### src/rtl/regfile_pkg.sv
// Shared defaults and helpers for the multi-port register file and its busy scoreboard.
package regfile_pkg;

    localparam int DEF_DATA_W = 32;
    localparam int DEF_ADDR_W = 5;
    localparam int DEF_NUM_RD = 2;
    localparam int ZERO_ADDR  = 0;

    // Low bit of port `port` inside a flattened bus of `width`-bit lanes.
    function automatic int slice_lo(input int port, input int width);
        return port * width;
    endfunction

endpackage

### src/rtl/regfile_scoreboard.sv
// Busy-bit scoreboard: one bit per register marking a pending producer, with per-port lookup.
module regfile_scoreboard
    import regfile_pkg::*;
#(
    parameter int ADDR_W   = DEF_ADDR_W,
    parameter int NUM_RD   = DEF_NUM_RD,
    parameter int ZERO_REG = 1,
    parameter int BYPASS   = 1
) (
    input  logic                     clk,
    input  logic                     rst,
    input  logic                     regWrite,
    input  logic [ADDR_W-1:0]        writeReg,
    input  logic                     markEn,
    input  logic [ADDR_W-1:0]        markReg,
    input  logic                     flush,
    input  logic [NUM_RD*ADDR_W-1:0] rdAddr,
    output logic [NUM_RD-1:0]        rdBusy
);

    localparam int DEPTH = 1 << ADDR_W;

    logic [DEPTH-1:0] busy_q;
    logic [DEPTH-1:0] busy_d;

    // Flush beats everything; a new mark beats the clear from a completing write.
    always_comb begin
        busy_d = busy_q;
        for (int i = 0; i < DEPTH; i++) begin
            if (flush) begin
                busy_d[i] = 1'b0;
            end else if (markEn && markReg == ADDR_W'(i)) begin
                busy_d[i] = 1'b1;
            end else if (regWrite && writeReg == ADDR_W'(i)) begin
                busy_d[i] = 1'b0;
            end
            if (ZERO_REG != 0 && i == ZERO_ADDR) begin
                busy_d[i] = 1'b0;
            end
        end
    end

    always_ff @(posedge clk or posedge rst) begin
        if (rst) begin
            busy_q <= '0;
        end else begin
            busy_q <= busy_d;
        end
    end

    for (genvar gi = 0; gi < NUM_RD; gi++) begin : g_port
        localparam int LO = slice_lo(gi, ADDR_W);
        logic [ADDR_W-1:0] addr;
        assign addr = rdAddr[LO +: ADDR_W];

        always_comb begin
            if (ZERO_REG != 0 && addr == ADDR_W'(ZERO_ADDR)) begin
                rdBusy[gi] = 1'b0;
            end else if (BYPASS != 0 && regWrite && writeReg == addr) begin
                rdBusy[gi] = 1'b0;
            end else begin
                rdBusy[gi] = busy_q[addr];
            end
        end
    end

endmodule

### src/rtl/regfile_multiport.sv
// Parametrised register file: posedge write, combinational reads with optional bypass,
// per-register valid bits so reset reads as zero without clearing the array.
module regfile_multiport
    import regfile_pkg::*;
#(
    parameter int DATA_W   = DEF_DATA_W,
    parameter int ADDR_W   = DEF_ADDR_W,
    parameter int NUM_RD   = DEF_NUM_RD,
    parameter int ZERO_REG = 1,
    parameter int BYPASS   = 1
) (
    input  logic                     clk,
    input  logic                     rst,
    input  logic                     regWrite,
    input  logic [ADDR_W-1:0]        writeReg,
    input  logic [DATA_W-1:0]        writeData,
    input  logic [NUM_RD*ADDR_W-1:0] rdAddr,
    output logic [NUM_RD*DATA_W-1:0] rdData,
    output logic [NUM_RD-1:0]        rdBusy,
    input  logic                     markEn,
    input  logic [ADDR_W-1:0]        markReg,
    input  logic                     flush
);

    localparam int DEPTH = 1 << ADDR_W;

    logic [DATA_W-1:0] mem_q [DEPTH];
    logic [DEPTH-1:0]  valid_q;
    logic [DEPTH-1:0]  valid_d;
    logic              wr_en;

    assign wr_en = regWrite && !(ZERO_REG != 0 && writeReg == ADDR_W'(ZERO_ADDR));

    // Array is deliberately left unreset; valid_q masks stale contents after reset.
    always_ff @(posedge clk) begin
        if (wr_en) begin
            mem_q[writeReg] <= writeData;
        end
    end

    always_comb begin
        valid_d = valid_q;
        if (wr_en) begin
            valid_d[writeReg] = 1'b1;
        end
    end

    always_ff @(posedge clk or posedge rst) begin
        if (rst) begin
            valid_q <= '0;
        end else begin
            valid_q <= valid_d;
        end
    end

    for (genvar gi = 0; gi < NUM_RD; gi++) begin : g_rd
        localparam int ALO = slice_lo(gi, ADDR_W);
        localparam int DLO = slice_lo(gi, DATA_W);
        logic [ADDR_W-1:0] addr;
        assign addr = rdAddr[ALO +: ADDR_W];

        always_comb begin
            if (ZERO_REG != 0 && addr == ADDR_W'(ZERO_ADDR)) begin
                rdData[DLO +: DATA_W] = '0;
            end else if (BYPASS != 0 && regWrite && writeReg == addr) begin
                rdData[DLO +: DATA_W] = writeData;
            end else if (!valid_q[addr]) begin
                rdData[DLO +: DATA_W] = '0;
            end else begin
                rdData[DLO +: DATA_W] = mem_q[addr];
            end
        end
    end

    regfile_scoreboard #(
        .ADDR_W   (ADDR_W),
        .NUM_RD   (NUM_RD),
        .ZERO_REG (ZERO_REG),
        .BYPASS   (BYPASS)
    ) u_scoreboard (
        .clk      (clk),
        .rst      (rst),
        .regWrite (regWrite),
        .writeReg (writeReg),
        .markEn   (markEn),
        .markReg  (markReg),
        .flush    (flush),
        .rdAddr   (rdAddr),
        .rdBusy   (rdBusy)
    );

endmodule

### config.mk
export PLATFORM = asap7
export DESIGN_NAME = regfile_multiport
export DESIGN_NICKNAME = d
export VERILOG_FILES = /design/src/rtl/regfile_pkg.sv /design/src/rtl/regfile_scoreboard.sv /design/src/rtl/regfile_multiport.sv
export SDC_FILE = /design/constraint.sdc
export NUM_CORES = 2
export LEC_CHECK = 0
export BUFFER_PORTS_ARGS = -buffer_cell BUFx2_ASAP7_75t_R
export CAP_MARGIN = 40
export CORE_UTILIZATION = 40
export CORNER = BC
export DETAILED_ROUTE_END_ITERATION = 10
export SKIP_CTS_REPAIR_TIMING = 1
export SYNTH_ARGS = -nofsm -noshare
export SYNTH_HDL_FRONTEND = slang
export SYNTH_SLANG_ARGS = --single-unit
### constraint.sdc
# times in ps, capacitances in fF
create_clock -name clk -period 400 [get_ports clk]
set_input_delay 40 -clock clk [delete_from_list [all_inputs] [get_ports clk]]
set_output_delay 40 -clock clk [all_outputs]
set_load 2 [all_outputs]
==> reports/metrics.cfg <==
[critical_path]
startpoint_type = primary input
ff2ff_setup_slack_ps = 286
cp_slowest_stage_delay_ps = 35
worstSetupPathType = primary input to output port
critical_path_required_ps = 360
cp_slowest_cell = INVx5
worst-endpoint-arrival_ps = 377
end_kind = output port
path_max_fanout = 59
worstPathCellList = BUFx8 > INVx5 > AND2x2 > BUFx6f > AO22x1 > AOI221x1 > AO221x1 > AO21x1 > AO32x1 > BUFx3

[sta]
rsz0062_at_grt = yes
fin_worst_hold_slack_ps = 6.10
maxSlewHeadroom_pct = 22.1
final.setup.worst_slack_ps = -17.2
slew_violations = 0
finalSetupViolCount = 28
finalCritPeriodShare_pct = 104
finalWorstPathRequiredPeriod_ps = 417
finalHoldViolCount = 0
fin_skew_ps = 0
worst_pin_slew_ps = 249
setup_tns_ps = -176
max_freq_mhz = 2400

[synth]
ys_warn_count = 2
synth_area_um2 = 893
ys_seq_elements = 1055
seq_area_frac_synth_pct = 35.1
synth_cell_types = 36
synth_area_per_cell_um2 = 0.117
netlist_instances = 7654

[power_and_ir_drop]
p_seq_share_pct = 44.5
p_clk_share_pct = 27.5
p_int_mw = 9.83
swShare_pct = 29.9
power_mw = 14.0
combPwrFrac_pct = 28.0
p_per_area_mw_per_mm2 = 15100
vdd_drop_max_uv = 6360
power.net_switching_mw = 4.20
power_leakage_nw = 575

[global_routing]
groute.usage.overall_pct = 14.2
grt_max_degree = 66
grt_pass1_wl_mm = 41.2
grt_pass1_vias = 60200
grt-ovfl-total = 0

[finish]
syn2layout_area_growth_pct = 4.06
final_util_pct = 41.9
layout_common_cells = AO21x1 (1344), DFFHQNx1 (992), NOR2x1 (937), OA211x2 (826), NAND2x1 (796)
n_antenna_cell = 0
nets = 7511
mostFrequentLayoutCell = AO21x1
stdcell_count = 7939
postLayoutCellArea_um2 = 930
post_route_cells_drive_above_1_share_pct = 23.1

[job]
maxCapViolations = 0

[cts]
cts-root-buf = BUFx16f
h-tree-depth = 2
clock_latency_ps = 81
cts.sinks = 1055
numCtsBuffers = 58
clockBufferDepth = 3
cts_tree = done
path_clk_slew_ps = 15

[placed_design]
dpl.cell_count = 7790
place.gp.congestion = 0.611
dp_slack_ps = 5.17
place_area_um2 = 892
hpwl_mm = 19.5
io_buffer_count = 122

[routing]
drtAntennaViolNets = 0
first_pass_iters = 7
drt_iter0_drc = 2485
wire_per_inst_um = 3.81
routed_wirelength_mm = 30.3
vias = 73000
drc_errors = 0
viasPerCell = 9.20

[die]
io_pins = 123
die_h_um = 49.3
fp.coreArea_mm2 = 0.00222
dieArea_mm2 = 0.00243
row_count = 174
initial_utilization_pct = 40.3
die_w_um = 49.3

[run_status]
status = finished with violations
violations = negative setup slack

[min_path]
hold_class = primary input to register

worst paths after layout:
path	startpoint	end	depth (start not counted)
worst max-delay path	rdAddr[6]	rdData[46]	10
worst min-delay path	writeData[15]	mem_q[31][15]	3
worst max register to register	u_scoreboard.busy_q[12]	u_scoreboard.busy_q[12]	4
worst min register to register	valid_q[0]	valid_q[0]	1
max in group asynchronous	rst	valid_q[12]	6
min in group asynchronous	rst	u_scoreboard.busy_q[7]	5
critical path, delay by kind of cell:
| family | cells | cell delay [ps] |
|---|---|---|
| compound gates | 5 | 121 |
| buf+inv | 4 | 92 |
| simple gates | 1 | 34 |
flip-flops by register name (all words and copies together), names as in the netlist:
name,cells
mem_q,992
u_scoreboard.busy_q,31
valid_q,32
synthesized netlist by cell type:
cell type    instances  area [um^2]
AO33x2              18         2.62
NAND3x1              1        0.160
OR3x1              396         34.6
OR4x1                8        0.816
OAI21x1             14         1.63
AOI22x1             10         1.46
OR5x1                1        0.117
XNOR2x2              9         1.44
OA33x2               3        0.437
AOI21x1              1        0.117
OA22x2              30         4.37
BUFx2              710         51.8
AO221x1             90         13.1
AO22x1              13         1.71
OR2x2               26         2.27
BUFx3               62         5.42
INVx2                1       0.0583
AOI221x1            22         4.49
INVx1              640         28.0
AO21x1            1344          118
DFFHQNx1           992          289
TIEHIx1              1       0.0437
BUFx5                1        0.117
AO32x1              80         9.33
NOR2x1             947         82.8
DFFASRHQNx1         63         23.9
AND4x1               5        0.510
NOR2x2               1        0.146
AND3x1             319         27.9
NAND2x1            796         69.6
BUFx6f               8         1.17
BUFx4f               8        0.933
AND2x2             162         14.2
OA211x2            826         96.3
OA21x2              45         4.59
AOI211x1             1        0.175
layout make-up:
cell class	count	area, um^2
clock buffer	91	30.2
clock inverter	18	2.68
fill	10800	1290
inverter	641	28.3
multi-input combinational	5169	494
sequential	1055	313
tap	436	12.7
tie	63	2.76
timing repair buffer	466	46.0
logic make-up (layout without fill, tap and decap cells):
group	Yosys count	after routing	share of synthesized area (%)
flops	1055	1055	35.1
xor+xnor	9	9	0.162
other cells	1	63	0.00490
simple gates	2662	2663	26.1
buf+inv	1430	1216	9.79
compound gates	2497	2497	28.9
power by group through the flow:
stage                     Clock, mW  Combinational, mW  Sequential [mW]
after CTS                      3.86               3.86             6.25
after global placement            0               3.81             6.36
after global routing           3.98               4.08             6.30
after floorplan                   0               3.40             6.28
after detailed placement          0               3.84             6.36
final                          3.86               3.93             6.25
per-layer routing:
metal	wire, um	track usage [%]	vias to the layer above
M4	4560	5.21	443
M2	10900	33.7	40700
M1	-	-	25700
M5	795	2.46	12
M6	6	0	0
M7	0	0	-
M3	14000	28.1	6243
No activity file was read; power rests on OpenSTA's default activity.
